**src/rtl/vote_tally.sv**
```systemverilog
// Ballot-counting core: edge-detects debounced buttons, gates voting with a switch code,
// enforces a post-vote lockout and latches winner/tie on close. Optional lockout: VOTE_TALLY_LOCKOUT_EN.
module vote_tally #(
    parameter logic [15:0] OPEN_CODE      = 16'hA5C3,
    parameter int          CNT_W          = 8,
    parameter int          LOCKOUT_CYCLES = 100_000_000
) (
    input  logic                clk_100MHz,
    input  logic                reset_n,
    input  logic                btn1,
    input  logic                btn2,
    input  logic                btn3,
    input  logic                btn4,
    input  logic                btn_ov_cv,
    input  logic [15:0]         sw,
    output logic [CNT_W-1:0]    cnt1,
    output logic [CNT_W-1:0]    cnt2,
    output logic [CNT_W-1:0]    cnt3,
    output logic [CNT_W-1:0]    cnt4,
    output logic [CNT_W+1:0]    total,
    output logic [1:0]          the_state,
    output logic [1:0]          the_winner,
    output logic                tie,
    output logic                vote_accept,
    output logic                vote_reject,
    output logic                enable_leds
);

    typedef enum logic [1:0] {
        ST_CLOSED  = 2'd0,
        ST_OPEN    = 2'd1,
        ST_LOCKOUT = 2'd2,
        ST_RESULT  = 2'd3
    } state_t;

    localparam logic [CNT_W-1:0] CNT_MAX = {CNT_W{1'b1}};
    localparam logic [CNT_W-1:0] CNT_ONE = {{(CNT_W-1){1'b0}}, 1'b1};
    localparam logic [CNT_W+1:0] TOT_ONE = {{(CNT_W+1){1'b0}}, 1'b1};

`ifdef VOTE_TALLY_LOCKOUT_EN
    localparam int            LK_W    = (LOCKOUT_CYCLES > 1) ? $clog2(LOCKOUT_CYCLES) : 1;
    localparam logic [LK_W-1:0] LK_LOAD = LK_W'(LOCKOUT_CYCLES - 1);
    localparam logic [LK_W-1:0] LK_ONE  = {{(LK_W-1){1'b0}}, 1'b1};
    logic [LK_W-1:0] lk_q, lk_d;
`endif

    state_t                  state_q, state_d;
    logic [3:0]              btn_q, btn_d;
    logic                    ov_q, ov_d;
    logic [3:0][CNT_W-1:0]   cnt_q, cnt_d;
    logic [CNT_W+1:0]        total_q, total_d;
    logic [1:0]              win_q, win_d;
    logic                    tie_q, tie_d;
    logic                    acc_q, acc_d;
    logic                    rej_q, rej_d;

    logic [3:0]              rise;
    logic                    ov_rise;
    logic                    rise_single;
    logic                    rise_multi;
    logic [1:0]              rise_idx;
    logic [1:0]              win_c;
    logic                    tie_c;
    logic [CNT_W-1:0]        max_c;
    logic [2:0]              n_max;

    assign btn_d       = {btn4, btn3, btn2, btn1};
    assign ov_d        = btn_ov_cv;
    assign rise        = btn_d & ~btn_q;
    assign ov_rise     = btn_ov_cv & ~ov_q & (sw == OPEN_CODE);
    assign rise_single = (rise != 4'd0) && ((rise & (rise - 4'd1)) == 4'd0);
    assign rise_multi  = (rise != 4'd0) && !rise_single;

    always_comb begin
        rise_idx = 2'd0;
        case (rise)
            4'b0010: rise_idx = 2'd1;
            4'b0100: rise_idx = 2'd2;
            4'b1000: rise_idx = 2'd3;
            default: rise_idx = 2'd0;
        endcase
    end

    // Strict '>' keeps the lowest index on equal counts.
    always_comb begin
        max_c = cnt_q[0];
        win_c = 2'd0;
        n_max = 3'd0;
        for (int i = 1; i < 4; i++) begin
            if (cnt_q[i] > max_c) begin
                max_c = cnt_q[i];
                win_c = 2'(i);
            end
        end
        for (int i = 0; i < 4; i++) begin
            if (cnt_q[i] == max_c) n_max = n_max + 3'd1;
        end
        tie_c = (n_max > 3'd1);
    end

    always_comb begin
        state_d = state_q;
        cnt_d   = cnt_q;
        total_d = total_q;
        win_d   = win_q;
        tie_d   = tie_q;
        acc_d   = 1'b0;
        rej_d   = 1'b0;
`ifdef VOTE_TALLY_LOCKOUT_EN
        lk_d    = lk_q;
`endif
        case (state_q)
            ST_CLOSED: begin
                if (ov_rise) state_d = ST_OPEN;
            end
            ST_OPEN: begin
                if (ov_rise) begin
                    state_d = ST_RESULT;
                    win_d   = win_c;
                    tie_d   = tie_c;
                end else if (rise_multi) begin
                    rej_d = 1'b1;
                end else if (rise_single) begin
                    if (cnt_q[rise_idx] == CNT_MAX) begin
                        rej_d = 1'b1;
                    end else begin
                        cnt_d[rise_idx] = cnt_q[rise_idx] + CNT_ONE;
                        total_d         = total_q + TOT_ONE;
                        acc_d           = 1'b1;
`ifdef VOTE_TALLY_LOCKOUT_EN
                        state_d         = ST_LOCKOUT;
                        lk_d            = LK_LOAD;
`endif
                    end
                end
            end
            ST_LOCKOUT: begin
`ifdef VOTE_TALLY_LOCKOUT_EN
                if (lk_q == '0) state_d = ST_OPEN;
                else            lk_d    = lk_q - LK_ONE;
`else
                state_d = ST_OPEN;
`endif
            end
            ST_RESULT: begin
                if (ov_rise) begin
                    state_d = ST_CLOSED;
                    cnt_d   = '0;
                    total_d = '0;
                end
            end
            default: state_d = ST_CLOSED;
        endcase
    end

    // Button registers reset high so a button held through reset never votes.
    always_ff @(posedge clk_100MHz or negedge reset_n) begin
        if (!reset_n) begin
            state_q <= ST_CLOSED;
            btn_q   <= 4'hF;
            ov_q    <= 1'b1;
            cnt_q   <= '0;
            total_q <= '0;
            win_q   <= 2'd0;
            tie_q   <= 1'b0;
            acc_q   <= 1'b0;
            rej_q   <= 1'b0;
`ifdef VOTE_TALLY_LOCKOUT_EN
            lk_q    <= '0;
`endif
        end else begin
            state_q <= state_d;
            btn_q   <= btn_d;
            ov_q    <= ov_d;
            cnt_q   <= cnt_d;
            total_q <= total_d;
            win_q   <= win_d;
            tie_q   <= tie_d;
            acc_q   <= acc_d;
            rej_q   <= rej_d;
`ifdef VOTE_TALLY_LOCKOUT_EN
            lk_q    <= lk_d;
`endif
        end
    end

    assign cnt1        = cnt_q[0];
    assign cnt2        = cnt_q[1];
    assign cnt3        = cnt_q[2];
    assign cnt4        = cnt_q[3];
    assign total       = total_q;
    assign the_state   = state_q;
    assign the_winner  = win_q;
    assign tie         = tie_q;
    assign vote_accept = acc_q;
    assign vote_reject = rej_q;
    assign enable_leds = (state_q == ST_OPEN) || (state_q == ST_LOCKOUT);

endmodule
```
**config.mk**
```make
export PLATFORM = ihp-sg13g2
export DESIGN_NAME = vote_tally
export DESIGN_NICKNAME = d
export VERILOG_FILES = /design/src/rtl/vote_tally.sv
export SDC_FILE = /design/constraint.sdc
export NUM_CORES = 1
export LEC_CHECK = 0
export CAP_MARGIN = 20
export CORE_UTILIZATION = 36
export DETAILED_ROUTE_END_ITERATION = 16
export DONT_BUFFER_PORTS = 1
export SYNTH_ARGS = -nofsm -noshare
export SYNTH_HDL_FRONTEND = slang
export SYNTH_SLANG_ARGS = --single-unit
```
**constraint.sdc**
```tcl
create_clock -name clk_100MHz -period 3.49 [get_ports clk_100MHz]
set_input_delay 0.8725 -clock clk_100MHz [delete_from_list [all_inputs] [get_ports clk_100MHz]]
set_output_delay 0.8725 -clock clk_100MHz [all_outputs]
set_load 0.02 [all_outputs]
```
After elaboration in Yosys (flattened, before gate mapping)
Cells that the tools add are included.
Cells by class
  add/subtract/negate cells: 6
  multipliers: 0
  divide/modulo/power cells: 0
  $lt $le $gt $ge: 6
  eq/ne operators: 19
  shifts and indexed selects: 0
  multiplexer cells: 42
  bitwise operators: 6
  reductions and logical operators: 12
Operators by type and width (count)
  2-to-1 mux 32 bit: 5
  case mux 32 bit (2 select lines): 1
  2-to-1 mux 10 bit: 5
  2-to-1 mux 8 bit: 5
  bitwise mux 32 bit: 1
  == test 8 bit: 4
  > comparator 8 bit: 3
  case mux 10 bit (2 select lines): 1
  binary-select mux 8 bit (select 2 bit): 1
  demux 8 bit (select 2 bit): 1
  == test 16 bit (second input constant): 1
  inequality test 2 bit (second input constant): 7
  2-to-1 mux 1 bit: 12
  adder 10 x 1 -> 10 bit (second input constant): 1
  2-to-1 mux 2 bit: 5
  adder 3 x 1 -> 3 bit (second input constant): 3
  2-to-1 mux 3 bit: 3
  adder 8 x 1 -> 8 bit (second input constant): 1
  bitwise AND 4 bit: 2
  == test 8 bit (second input constant): 1
  case mux 2 bit (4 select lines): 1
  case mux 2 bit (3 select lines): 1
  AND reduction 6 bit: 1
  == test 2 bit (second input constant): 2
  20 further kinds: 23
Word-level totals
  flip-flop bits (word level): 54
  bits in latches: 0
  bits in writable memories: 0
  ROM bits: 0
  input bits: 23
  output and inout port bits: 50
  logic and storage cells: 103
  memories: 0

Longest topological paths before layout
Gate-level depths: netlist of the first run.
  depth in word-level cells: 15
  depth in mapped cells: 24

Worst setup path before layout of the first run
No wires, ideal clock.
  kind: input port to flip-flop
  start point: input btn3
  end point: register total_q[9] (netlist: total[9])
  data arrival time: 3.040 ns
  required time: 3.366 ns
  setup slack: 0.326 ns
  stages on the path: 21
  buffers on the path: 6
  cells stage by stage: and2_1 > buf_2 > xnor2_1 > nand2_1 > buf_2 > nor2_1 > a221oi_1 > buf_2 > nor3_1 > nor2b_1 > and3_1 > nand3b_1 > and2_1 > buf_1 > and2_1 > buf_1 > and4_1 > buf_1 > nand4_1 > xor2_1 > nor2_1
On the way
  cells in the longest elaborated chain, start to end: 9
  elaborated cells on any way between the ends: 19
Ends and longest elaborated chain
  start: declaration: line 12  | input logic btn3,
  bitwise AND 4 bit *: line 69  | assign rise = btn_d & ~btn_q;
  branches (longest 7 deep; another with binary-select mux 8 bit (select 2 bit))
  AND reduction 6 bit (no line) *
  end signal: assignment: line 176  | total_q <= total_d;
  end: declaration: line 51  | logic [CNT_W+1:0] total_q, total_d;
Every way passes the cells marked *. The select of a mux whose other input is x is not followed.
A chain may end at the register's enable or synchronous reset.

Final worst setup path of the first run
  start point: register cnt_q, in the netlist cnt2[3]
  end point: register tie_q (netlist: tie)
On the way
  cells in the longest elaborated chain, start to end: 15
  elaborated cells on any way between the ends: 18
Ends and longest elaborated chain
  start: declaration: line 50  | logic [3:0][CNT_W-1:0] cnt_q, cnt_d;
  start signal: assignment: line 175  | cnt_q <= cnt_d;
  > comparator 8 bit: line 90  | if (cnt_q[i] > max_c) begin
  2-to-1 mux 8 bit: line 90
  > comparator 8 bit: line 90
  2-to-1 mux 8 bit: line 90
  > comparator 8 bit: line 90
  2-to-1 mux 8 bit: line 90
  == test 8 bit: line 96  | if (cnt_q[i] == max_c) n_max = n_max + 3'd1;
  2-to-1 mux 1 bit: line 96
  adder 3 x 1 -> 3 bit: line 96
  2-to-1 mux 3 bit: line 96
  adder 3 x 1 -> 3 bit: line 96
  2-to-1 mux 3 bit: line 96
  adder 3 x 1 -> 3 bit: line 96
  2-to-1 mux 3 bit *: line 96
  > comparator 3 x 1 -> 1 bit *: line 98  | tie_c = (n_max > 3'd1);
  end signal: assignment: line 178  | tie_q <= tie_d;
  end: declaration: line 53  | logic tie_q, tie_d;
Every way passes the cells marked *; elsewhere a longest branch is shown, timed or not.

==> results.ini, run 1 <==
[critical_path]
crit_path_start = cnt2[3]
worst_r2r_endpoint = tie
worstPathRequired_ns = 3.55
worstReg2RegStart = cnt2[3]
end_kind = register
reg2reg_slack_ns = 0.22
cell_depth_of_the_worst_flop_to_flop_path = 18
worstSetupPathType = register to register
worstSetupStartpointType = register
crit_fanout = 7
cp.arrival_ns = 3.32

[floorplanning]
pin_count = 73
die_area_um2 = 35800
core.rowCount = 40
fp.dieH_um = 189
floorplan.initialDensity_pct = 36.8
die_width_um = 189
core-area_um2 = 23200
tapCellCount = 0

[routing]
route.metal4.wl_um = 2360
wl_per_cell_um = 34.9
drt_iter0_markers = 400
drt-metal2-wl_um = 9970
top_layer = Metal5
detailedRoute.firstPassIterationCount = 4
via_count = 4794
post_dr_vias_cell = 7.56
postRouteWirelength_um = 22200
detail-route-antenna-nets = 0
detailed_routed_wire_length_on_metal3_um = 9790
post-route-drc-count = 0

[logic_synthesis]
postSynthNetCount = 645
prevailing_post_synth_register_cell = sg13g2_dfrbpq_1
postSynthRegisterBits = 54
yosysSeqAreaShare_pct = 30.9
mappedNetlistArea_um2 = 8550
synthCells = 622
synth.avg_cell_area_um2 = 13.8
yosys_warnings = 1
synth.distinct_cells = 37

[hold_path]
worst_hold_startpoint = cnt1[4]
holdPathStages = 2
timing.hold.worst_endpoint = cnt1[4]
worstHoldPathType = register to register

[grt]
grt_max_degree = 55
grt_pass1_vias = 4529
grt_antenna_before_repair = 0
grtUsageTotal_pct = 8.21
grt_first_pass_wirelength_um = 33000
global_route.overflow_total = 0

[pwr]
clock_power_share_pct = 8.2
combPwrFrac_pct = 64.3
power-per-cell-area_nw_per_um2 = 509
intPower_mw = 2.40
net-switching-power_mw = 1.97
leakage_nw = 941
switching_share_pct = 45.1
power.share.sequential_pct = 27.5
power_mw = 4.38
peak_ir_drop_on_the_vdd_network_uv = 11600

[place]
routabilityCongestion = 0.616
port_buffers = 0
hpwlAfterDp_um = 17600

[cells_and_area]
area_delta_synth_final_pct = 0.424
final_net_count = 657
antenna_cells = 0
fraction_of_layout_cells_with_a_size_suffix_above_1_pct = 4.57
layout.filler_cells = 1529

[timing]
min_period_over_period_pct = 93.7
hold_slack_ns = 0.363
fmaxAchievable_ghz = 0.306
max_slew_margin_pct = 79.4
finalCriticalPeriod_ns = 3.27
drv_fanout = 0
finalClockSkew_ns = 0.00691
setup_violations = 0
drv_slew = 0
final-hold-violation-count = 0
worstMarginPinSlew_ns = 0.517

[clock_network]
cts_hold_repair.buffers = 0
cts_buffers = 9
cts-root-to-sink-buffers = 2
cts_max_level = 3
root_buffer = sg13g2_buf_8
worst_skew_pair.late_latency_ns = 0.18
cts_tree = done
tritoncts_num_sinks = 54
clkSlewWorstSetupHoldPaths_ns = 0.03

[outcome]
run_status = complete, no violations

[flow_run]
drv.max_cap_violation_count = 0

## stage by stage
stage               setup slack, ns  cells  util [%]  instance area, um^2  setup TNS (ns)
floorplan                     0.326    622         -                 8550               0
global placement              0.120    620      35.8                 8310               0
detailed placement           0.0486    620      35.8                 8310               0
CTS                          0.0337    631      36.7                 8530               0
global route                -0.0168    634      37.0                 8590         -0.0168
finish                        0.221    634      37.0                 8590               0
## synth_stat cells, types with 5 or more instances
master	count	area (um^2)
sg13g2_nor4_1	12	131
sg13g2_xnor2_1	26	377
sg13g2_a22oi_1	12	130
sg13g2_xor2_1	17	247
sg13g2_a21o_1	12	152
sg13g2_buf_1	24	174
sg13g2_nand4_1	11	120
sg13g2_nor2b_1	12	109
sg13g2_and4_1	5	72.6
sg13g2_dfrbpq_1	54	2650
sg13g2_mux2_1	26	472
sg13g2_and2_1	18	163
sg13g2_buf_4	10	145
sg13g2_nand2_1	53	385
sg13g2_nand3_1	34	308
sg13g2_buf_2	13	118
sg13g2_or4_1	5	72.6
sg13g2_a221oi_1	20	290
sg13g2_inv_1	40	218
sg13g2_o21ai_1	55	499
sg13g2_nor2_1	50	363
sg13g2_buf_8	9	212
sg13g2_nor3_1	12	109
sg13g2_nand2b_1	18	163
sg13g2_nand3b_1	13	165
sg13g2_a21oi_1	40	363
## critical path: stages (launching register included)
cell	delay, ns
sg13g2_dfrbpq_1	0.29
sg13g2_xnor2_1	0.17
sg13g2_nand4_1	0.17
sg13g2_nor4_1	0.15
sg13g2_nor3_1	0.08
sg13g2_a221oi_1	0.15
sg13g2_buf_2	0.14
sg13g2_mux2_2	0.22
sg13g2_a21oi_2	0.16
sg13g2_mux2_2	0.25
sg13g2_a221oi_1	0.17
sg13g2_and3_1	0.17
sg13g2_a21o_2	0.14
sg13g2_buf_2	0.15
sg13g2_mux2_1	0.19
sg13g2_a22oi_1	0.17
sg13g2_and4_1	0.22
sg13g2_a21oi_1	0.07
sg13g2_o21ai_1	0.09
## layout make-up
type	count	area (um^2)	share of cell area (%)
multi-input combinational	470	5050	58.8
sequential	54	2650	30.8
inverter	42	232	2.70
timing repair buffer	57	434	5.05
clock inverter	2	10.9	0.127
clock buffer	9	212	2.47
## routing by layer
layer   vias up  GRT usage [%]
Metal1     2231              -
Metal2     2233           19.8
Metal3      322           12.6
Metal4        8           1.35
Metal5        -              0
## worst max path at each step
stage               endpoint  slack [ns]  depth (start not counted)
global placement         tie        0.12                         17
CTS                      tie        0.03                         18
detailed placement       tie        0.05                         18
finish                   tie        0.22                         18
global route             tie       -0.02                         19
floorplan           total[9]        0.33                         21
## repair_timing
item,CTS,global route
hold endpoints to repair,0,0
setup buffers,0,3
gates resized for setup,0,5
endpoints found under the setup margin,0,8
## flip-flops by register name (all words and copies together) (netlist names), 2 cells and up
register,count
btn_q,4
cnt4,8
the_state,2
cnt3,8
the_winner,2
cnt2,8
total,10
cnt1,8
## placed cells by master (no fill, tap or decap), types with 4 or more instances in the layout
cell type | synthesis | layout
sg13g2_a21o_1 | 12 | 11
sg13g2_a21oi_1 | 40 | 40
sg13g2_a221oi_1 | 20 | 20
sg13g2_a22oi_1 | 12 | 12
sg13g2_and2_1 | 18 | 18
sg13g2_and3_1 | 4 | 4
sg13g2_and4_1 | 5 | 5
sg13g2_buf_1 | 24 | 52
sg13g2_buf_8 | 9 | 9
sg13g2_dfrbpq_1 | 54 | 53
sg13g2_inv_1 | 40 | 42
sg13g2_mux2_1 | 26 | 26
sg13g2_nand2_1 | 53 | 53
sg13g2_nand2b_1 | 18 | 18
sg13g2_nand3_1 | 34 | 34
sg13g2_nand3b_1 | 13 | 13
sg13g2_nand4_1 | 11 | 11
sg13g2_nor2_1 | 50 | 49
sg13g2_nor2b_1 | 12 | 12
sg13g2_nor3_1 | 12 | 12
sg13g2_nor4_1 | 12 | 10
sg13g2_o21ai_1 | 55 | 55
sg13g2_or4_1 | 5 | 5
sg13g2_xnor2_1 | 26 | 26
sg13g2_xor2_1 | 17 | 17
## power by group through the flow
stage / registers [mW] / clock network (mW) / logic [mW]
floorplan: 1.14 / 0 / 2.40
global placement: 1.21 / 0 / 2.61
detailed placement: 1.21 / 0 / 2.67
CTS: 1.20 / 0.365 / 2.68
global route: 1.22 / 0.387 / 3.02
finish: 1.20 / 0.359 / 2.82
## kinds of logic (layout without fill, tap and decap cells)
family,after synthesis,count (layout),synth area share (%)
simple gates,256,256,27.2
compound gates,140,140,16.9
buf+inv,98,110,10.3
flops,54,54,30.9
xor+xnor,43,43,7.30
mux,31,31,7.32
(Power assumes the default switching activity.)
==> run 2, diff against run 1 <==
--- a/config.mk
+++ b/config.mk
@@ -6,7 +6,8 @@
 export NUM_CORES = 1
 export LEC_CHECK = 0
 export CAP_MARGIN = 20
-export CORE_UTILIZATION = 36
+export CORE_MARGIN = 18
+export CORE_UTILIZATION = 34
 export DETAILED_ROUTE_END_ITERATION = 16
 export DONT_BUFFER_PORTS = 1
 export SYNTH_ARGS = -nofsm -noshare
==> results.ini, run 2 (synthesis gave the netlist of run 1 again) <==
[cells_and_area]
top_library_cells_by_usage_in_the_layout_fill_and_taps_aside = 55 x sg13g2_o21ai_1, 54 x sg13g2_dfrbpq_1, 53 x sg13g2_nand2_1  ; was 55 x sg13g2_o21ai_1, 53 x sg13g2_nand2_1, 53 x sg13g2_dfrbpq_1
design_area_um2 = 8540  ; was 8590 um^2
final_net_count = 652  ; was 657
fin_cells = 629  ; was 634
layout.filler_cells = 1609  ; was 1529
largest_register_ff_count = 10  ; unchanged
area_delta_synth_final_pct = -0.191  ; was 0.424%
antenna_cells = 0  ; unchanged
fraction_of_layout_cells_with_a_size_suffix_above_1_pct = 4.13  ; was 4.57%
fin_util_pct = 34.9  ; was 37.0%
layout_commonest_cell = sg13g2_o21ai_1  ; unchanged

[routing]
drt_iter0_markers = 361  ; was 400
detailed_routed_wire_length_on_metal3_um = 9460  ; was 9790 um
via_count = 4719  ; was 4794
post_dr_vias_cell = 7.50  ; was 7.56
detail-route-antenna-nets = 0  ; unchanged
route.metal4.wl_um = 1720  ; was 2360 um
drt-metal2-wl_um = 10300  ; was 9970 um
post-route-drc-count = 0  ; unchanged
detailedRoute.firstPassIterationCount = 5  ; was 4
postRouteWirelength_um = 21600  ; was 22200 um
wl_per_cell_um = 34.3  ; was 34.9 um

[timing]
setup_violations = 0  ; unchanged
finalCriticalPeriod_ns = 3.30  ; was 3.27 ns
hold_slack_ns = 0.385  ; was 0.363 ns
drv_fanout = 0  ; unchanged
finalClockSkew_ns = 0.00217  ; was 0.00691 ns
setup_tns_ns = 0  ; unchanged
fmaxAchievable_ghz = 0.303  ; was 0.306 GHz
final-hold-violation-count = 0  ; unchanged
grt_setup_unrepaired = yes
min_period_over_period_pct = 94.5  ; was 93.7%
max_slew_margin_pct = 80.2  ; was 79.4%
worstMarginPinSlew_ns = 0.495  ; was 0.517 ns
drv_slew = 0  ; unchanged
final_critical_path_setup_slack_ns = 0.192  ; was 0.221 ns

[floorplanning]
die_width_um = 195  ; was 189 um
core.rowCount = 41  ; was 40
tapCellCount = 0  ; unchanged
pin_count = 73  ; unchanged
core-area_um2 = 24500  ; was 23200 um^2
die_area_um2 = 37900  ; was 35800 um^2
floorplan.initialDensity_pct = 35.0  ; was 36.8%
fp.dieH_um = 195  ; was 189 um

[critical_path]
worstSetupPathType = register to register  ; unchanged
reg2reg_slack_ns = 0.19  ; was 0.22 ns
critical_path.max_stage_delay_ns = 0.27  ; was 0.29 ns
cp.arrival_ns = 3.35  ; was 3.32 ns
end_kind = register  ; unchanged
critPathTopFamily = compound AO/OA/AOI/OAI gates  ; unchanged
crit_fanout = 8  ; was 7
worstSetupStartpointType = register  ; unchanged
timing.critical_path.buf_inv = 1  ; was 2
critical_path.slowest_cell = sg13g2_dfrbpq_1  ; unchanged
crit_path_cell_trace = nand2b_1, nand3_1, nor4_2, or3_1, buf_1, nand2_2, a22oi_1, a21oi_2, mux2_2, a221oi_1, and3_1, a21o_2, mux2_1, a221oi_1, a22oi_1, a21o_1, o21ai_1  ; was xnor2_1, nand4_1, nor4_1, nor3_1, a221oi_1, buf_2, mux2_2, a21oi_2, mux2_2, a221oi_1, and3_1, a21o_2, buf_2, mux2_1, a22oi_1, and4_1, a21oi_1, o21ai_1
worstPathRequired_ns = 3.54  ; was 3.55 ns

[grt]
grt_antenna_before_repair = 0  ; unchanged
grt_first_pass_wirelength_um = 32200  ; was 33000 um
grt_pass1_vias = 4425  ; was 4529
grt_max_degree = 55  ; unchanged
global_route.overflow_total = 0  ; unchanged
grtUsageTotal_pct = 7.38  ; was 8.21%

[place]
hpwlAfterDp_um = 17600  ; about the same
port_buffers = 0  ; unchanged
dp.cells = 617  ; was 620
place_worst_setup_slack_ns = 0.0175  ; was 0.0486 ns
routabilityCongestion = 0.615  ; was 0.616
placed_area_um2 = 8280  ; was 8310 um^2

[pwr]
power_mw = 4.32  ; was 4.38 mW
combPwrFrac_pct = 64.6  ; was 64.3%
peak_ir_drop_on_the_vdd_network_uv = 19300  ; was 11600 uV
power-per-cell-area_nw_per_um2 = 506  ; was 509 nW/um^2
leakage_nw = 1030  ; was 941 nW
clock_power_share_pct = 7.8  ; was 8.2%
power.share.sequential_pct = 27.7  ; was 27.5%
switching_share_pct = 44.7  ; was 45.1%
intPower_mw = 2.39  ; was 2.40 mW
net-switching-power_mw = 1.93  ; was 1.97 mW

[flow_run]
drv.max_cap_violation_count = 0  ; unchanged

[clock_network]
cts_max_level = 3  ; unchanged
cts-root-to-sink-buffers = 2  ; unchanged
tritoncts_num_sinks = 54  ; unchanged
clkSlewWorstSetupHoldPaths_ns = 0.03  ; about the same
cts_buffers = 9  ; unchanged
cts_hold_repair.buffers = 0  ; unchanged
worst_skew_pair.late_latency_ns = 0.18  ; about the same
cts_tree = done  ; unchanged
root_buffer = sg13g2_buf_8  ; unchanged

[hold_path]
worstHoldPathType = register to register  ; unchanged

[outcome]
run_status = complete, no violations  ; unchanged

## run 2: cell types whose count changed in the layout (fill, tap and decap cells not counted), sizes merged
cell / before / now
buf: 66 / 61
## run 2: timing repair
action,in CTS,in global routing
endpoints found under the setup margin,0,30
gates resized for setup,0,5
setup buffers,0,1
## run 2: final timing paths
| check | depth (start not counted) | from | to |
|---|---|---|---|
| worst min register to register | 2 | btn_q[0] | vote_reject |
| worst max-delay path | 17 | cnt1[6] | tie |
| worst max register to register | 17 | cnt1[6] | tie |
| worst min-delay path | 2 | btn_q[0] | vote_reject |
| max in group asynchronous | 0 | reset_n | cnt1[3] |
| min in group asynchronous | 0 | reset_n | total[6] |
## run 2: power by group through the flow
stage	sequential [mW]	clock [mW]	combinational (mW)
floorplan	1.14	0	2.40
detailed placement	1.21	0	2.67
CTS	1.20	0.341	2.68
finish	1.19	0.336	2.79
global placement	1.21	0	2.62
global route	1.21	0.362	3.01
## run 2: area by class of cell
type	instances	area [um^2]	share of cell area, %
clock buffers	9	212	2.49
clock inverters	2	10.9	0.127
inverters	42	232	2.72
multi-input cells	470	5050	59.2
flip-flops and latches	54	2650	31.0
repair buffers	52	383	4.48
## run 2: tightest hold or removal path, cell delays in order, from the launching register on
cell             delay, ns
sg13g2_dfrbpq_1       0.18
sg13g2_nand2_1        0.09
sg13g2_a221oi_1       0.09
## run 2: per-layer routing
layer   up-vias  part of all wire [%]  global-route usage (%)
Metal1     2222                     -                       -
Metal2     2225                    48                    18.8
Metal3      264                    44                    11.3
Metal4        8                   8.0                   0.278
Metal5        -                  0.35                       0
==> run 3, diff against run 2 <==
--- a/config.mk
+++ b/config.mk
@@ -5,11 +5,13 @@
 export SDC_FILE = /design/constraint.sdc
 export NUM_CORES = 1
 export LEC_CHECK = 0
+export ABC_AREA = 1
 export CAP_MARGIN = 20
 export CORE_MARGIN = 18
 export CORE_UTILIZATION = 34
 export DETAILED_ROUTE_END_ITERATION = 16
 export DONT_BUFFER_PORTS = 1
+export SKIP_LAST_GASP = 1
 export SYNTH_ARGS = -nofsm -noshare
 export SYNTH_HDL_FRONTEND = slang
 export SYNTH_SLANG_ARGS = --single-unit
==> constraint.sdc (replaced) <==
create_clock -name clk_100MHz -period 3.49 [get_ports clk_100MHz]
set_input_delay 0.1745 -clock clk_100MHz [delete_from_list [all_inputs] [get_ports clk_100MHz]]
set_output_delay 0.1745 -clock clk_100MHz [all_outputs]
set_load 0.02 [all_outputs]
==> results.ini, run 3 <==
[logic_synthesis]
yosys.area.top_type_share_pct = 35.9  ; was 30.9%
synth.distinct_cells = 27  ; was 37
synthCells = 617  ; was 622
postSynthRegisterBits = 54  ; unchanged
area_contributors_post_synth = sg13g2_dfrbpq_1 36%, sg13g2_nand2_1 12%, sg13g2_nand3_1 10%  ; was sg13g2_dfrbpq_1 31%, sg13g2_o21ai_1 5.8%, sg13g2_mux2_1 5.5%
yosys.cell_count.top_type = sg13g2_nand2_1  ; was sg13g2_o21ai_1
prevailing_post_synth_register_cell = sg13g2_dfrbpq_1  ; unchanged
synth.avg_cell_area_um2 = 12.0  ; was 13.8 um^2
synth_top_area_cell = sg13g2_dfrbpq_1  ; unchanged
yosys_warnings = 1  ; unchanged
mappedNetlistArea_um2 = 7380  ; was 8550 um^2
postSynthNetCount = 640  ; was 645
yosysSeqAreaShare_pct = 35.9  ; was 30.9%
synth.top_cells.by_count = 126 x sg13g2_nand2_1, 84 x sg13g2_nand3_1, 83 x sg13g2_inv_1, 68 x sg13g2_nor2_1, 54 x sg13g2_dfrbpq_1  ; was 55 x sg13g2_o21ai_1, 54 x sg13g2_dfrbpq_1, 53 x sg13g2_nand2_1, 50 x sg13g2_nor2_1

[routing]
drt_iter0_markers = 361  ; unchanged
via_count = 4568  ; was 4719
detailedRoute.firstPassIterationCount = 5  ; unchanged
post-route-drc-count = 0  ; unchanged
wl_per_cell_um = 28.7  ; was 34.3 um
postRouteWirelength_um = 19900  ; was 21600 um
detail-route-antenna-nets = 0  ; unchanged
post_dr_vias_cell = 6.59  ; was 7.50

[critical_path]
worstSetupPathType = register to register  ; unchanged
critical_path.max_stage_delay_ns = 0.19  ; was 0.27 ns
end_kind = register  ; unchanged
critical_path.slowest_cell = sg13g2_dfrbpq_2  ; was sg13g2_dfrbpq_1
worstSetupStartpointType = register  ; unchanged
crit_fanout = 6  ; was 8
cp.arrival_ns = 3.45  ; was 3.35 ns
most_used_cell_along_the_critical_path = sg13g2_nand2_1
worstPathRequired_ns = 3.55  ; was 3.54 ns

[cells_and_area]
largest_register_ff_count = 10  ; unchanged
design_area_um2 = 8170  ; was 8540 um^2
final_net_count = 716  ; was 652
layout_commonest_cell = sg13g2_nand2_1  ; was sg13g2_o21ai_1
top_library_cells_by_usage_in_the_layout_fill_and_taps_aside = 112 x sg13g2_nand2_1, 84 x sg13g2_nand3_1, 81 x sg13g2_inv_1  ; was 55 x sg13g2_o21ai_1, 54 x sg13g2_dfrbpq_1, 53 x sg13g2_nand2_1
fin_util_pct = 38.7  ; was 34.9%
area_delta_synth_final_pct = 10.7  ; was -0.191%
fraction_of_layout_cells_with_a_size_suffix_above_1_pct = 12.3  ; was 4.13%
antenna_cells = 0  ; unchanged

[grt]
grt_pass1_vias = 4171  ; was 4425
global_route.overflow_total = 0  ; unchanged
grt_antenna_before_repair = 0  ; unchanged
grt_max_degree = 55  ; unchanged
grt_first_pass_wirelength_um = 29400  ; was 32200 um
grtUsageTotal_pct = 7.78  ; was 7.38%

[clock_network]
root_buffer = sg13g2_buf_8  ; unchanged
cts-root-to-sink-buffers = 2  ; unchanged
tritoncts_num_sinks = 54  ; unchanged
clkSlewWorstSetupHoldPaths_ns = 0.03  ; about the same
cts_tree = done  ; unchanged
cts_max_level = 3  ; unchanged
cts_hold_repair.buffers = 0  ; unchanged
cts_buffers = 9  ; unchanged
worst_skew_pair.late_latency_ns = 0.18  ; about the same

[pwr]
power-per-cell-area_nw_per_um2 = 467  ; was 506 nW/um^2
switching_share_pct = 46.8  ; was 44.7%
clock_power_share_pct = 9.2  ; was 7.8%
combPwrFrac_pct = 68.3  ; was 64.6%
peak_ir_drop_on_the_vdd_network_uv = 12800  ; was 19300 uV
intPower_mw = 2.03  ; was 2.39 mW
power.share.sequential_pct = 22.5  ; was 27.7%
net-switching-power_mw = 1.78  ; was 1.93 mW
leakage_nw = 831  ; was 1030 nW

[timing]
setup_violations = 0  ; unchanged
drv_slew = 0  ; unchanged
drv_fanout = 0  ; unchanged
final_critical_path_setup_slack_ns = 0.0986  ; was 0.192 ns
max_slew_margin_pct = 81.1  ; was 80.2%
finalCriticalPeriod_ns = 3.39  ; was 3.30 ns
final-hold-violation-count = 0  ; unchanged
min_period_over_period_pct = 97.2  ; was 94.5%
fmaxAchievable_ghz = 0.295  ; was 0.303 GHz
grt_setup_unrepaired = yes  ; unchanged
worstMarginPinSlew_ns = 0.474  ; was 0.495 ns
setup_tns_ns = 0  ; unchanged
finalClockSkew_ns = 0.00495  ; was 0.00217 ns

[floorplanning]
tapCellCount = 0  ; unchanged
fp.dieH_um = 183  ; was 195 um
floorplan.initialDensity_pct = 35.0  ; about the same
core-area_um2 = 21100  ; was 24500 um^2
die_width_um = 183  ; was 195 um
pin_count = 73  ; unchanged
core.rowCount = 38  ; was 41
die_area_um2 = 33600  ; was 37900 um^2

[place]
routabilityCongestion = 0.592  ; was 0.615
placed_area_um2 = 7520  ; was 8280 um^2
hpwlAfterDp_um = 15500  ; was 17600 um
port_buffers = 0  ; unchanged
place_worst_setup_slack_ns = -0.0591  ; was 0.0175 ns

[hold_path]
worstHoldPathType = input pin to register  ; was register to register

[flow_run]
drv.max_cap_violation_count = 0  ; unchanged

[outcome]
run_status = complete, no violations  ; unchanged

## run 3: changes by cell type after synthesis, sizes merged, moves of 13 or more
cell    previous run  this run
and2              18         0
a221oi            20         5
inv               42        85
nand3b            13         0
nor2              50        74
nand3             34        84
xnor2             26         9
mux2              28         0
buf               56        17
nand2             55       144
## run 3: metal layers
metal	GRT usage [%]	wire (um)	vias to the layer above
Metal3	13.4	9500	232
Metal4	0.335	1370	15
Metal5	0	113	-
Metal1	-	-	2209
Metal2	17.8	8880	2112
## run 3: worst paths after layout
kind | from | endpoint | slack [ns] | cells past startpoint
worst max-delay path | cnt1[7] | tie | 0.1 | 38
worst min-delay path | btn1 | btn_q[0] | 0.04 | 1
worst max register to register | cnt1[7] | tie | 0.1 | 38
worst min register to register | cnt1[4] | cnt1[4] | 0.33 | 2
max in group asynchronous | reset_n | cnt1[7] | 3.35 | 0
min in group asynchronous | reset_n | total[5] | 0.10 | 0
## run 3: power groups by stage
stage                     registers [mW]  logic (mW)  clock network (mW)
after floorplan                    0.866        1.71                   0
after global placement             0.865        1.97                   0
after detailed placement           0.866        2.02                   0
after CTS                          0.859        2.05               0.360
after global routing               0.864        2.83               0.383
final                              0.860        2.61               0.350
## run 3: cell type report
type	instances	area [um^2]
multi-input cells	461	4140
flip-flops and latches	54	2660
fillers	1410	12900
clock inverters	2	10.9
clock buffers	9	212
inverters	85	477
repair buffers	82	673
## run 3: critical path: cells and delay by family (launching register included)
kind,cells,cell delay (ns)
AO/OA/AOI/OAI,3,0.26
XOR/XNOR,1,0.11
buffers and inverters,6,0.55
flip-flops,1,0.19
AND/OR/NAND/NOR,28,2.18
## run 3: cells by family (layout without fill, tap and decap cells)
family,Yosys count,count (layout),synth area share [%]
flip-flops,54,54,35.9
AND/OR/NAND/NOR,355,355,40.1
AO/OA/AOI/OAI,90,90,11.6
buffers and inverters,102,178,9.29
XOR/XNOR,16,16,3.15
## run 3: repair_timing
| action | 4_1_cts | 5_1_grt |
|---|---|---|
| pin swaps | 1 | 33 |
| endpoints found under the hold margin | 0 | 0 |
| resized for setup | 7 | 46 |
| endpoints found under the setup margin | 2 | 4 |
| cloned | 0 | 0 |
| setup buffers | 0 | 32 |
## run 3: per-stage QoR
stage | cells | power (mW) | hold slack, ns
finish | 693 | 3.82 | 0.0429
global placement | 650 | 2.84 | 0.226
CTS | 661 | 3.27 | 0.0263
detailed placement | 650 | 2.89 | 0.227
global route | 693 | 4.08 | 0.0158
floorplan | 617 | 2.57 | 0.225
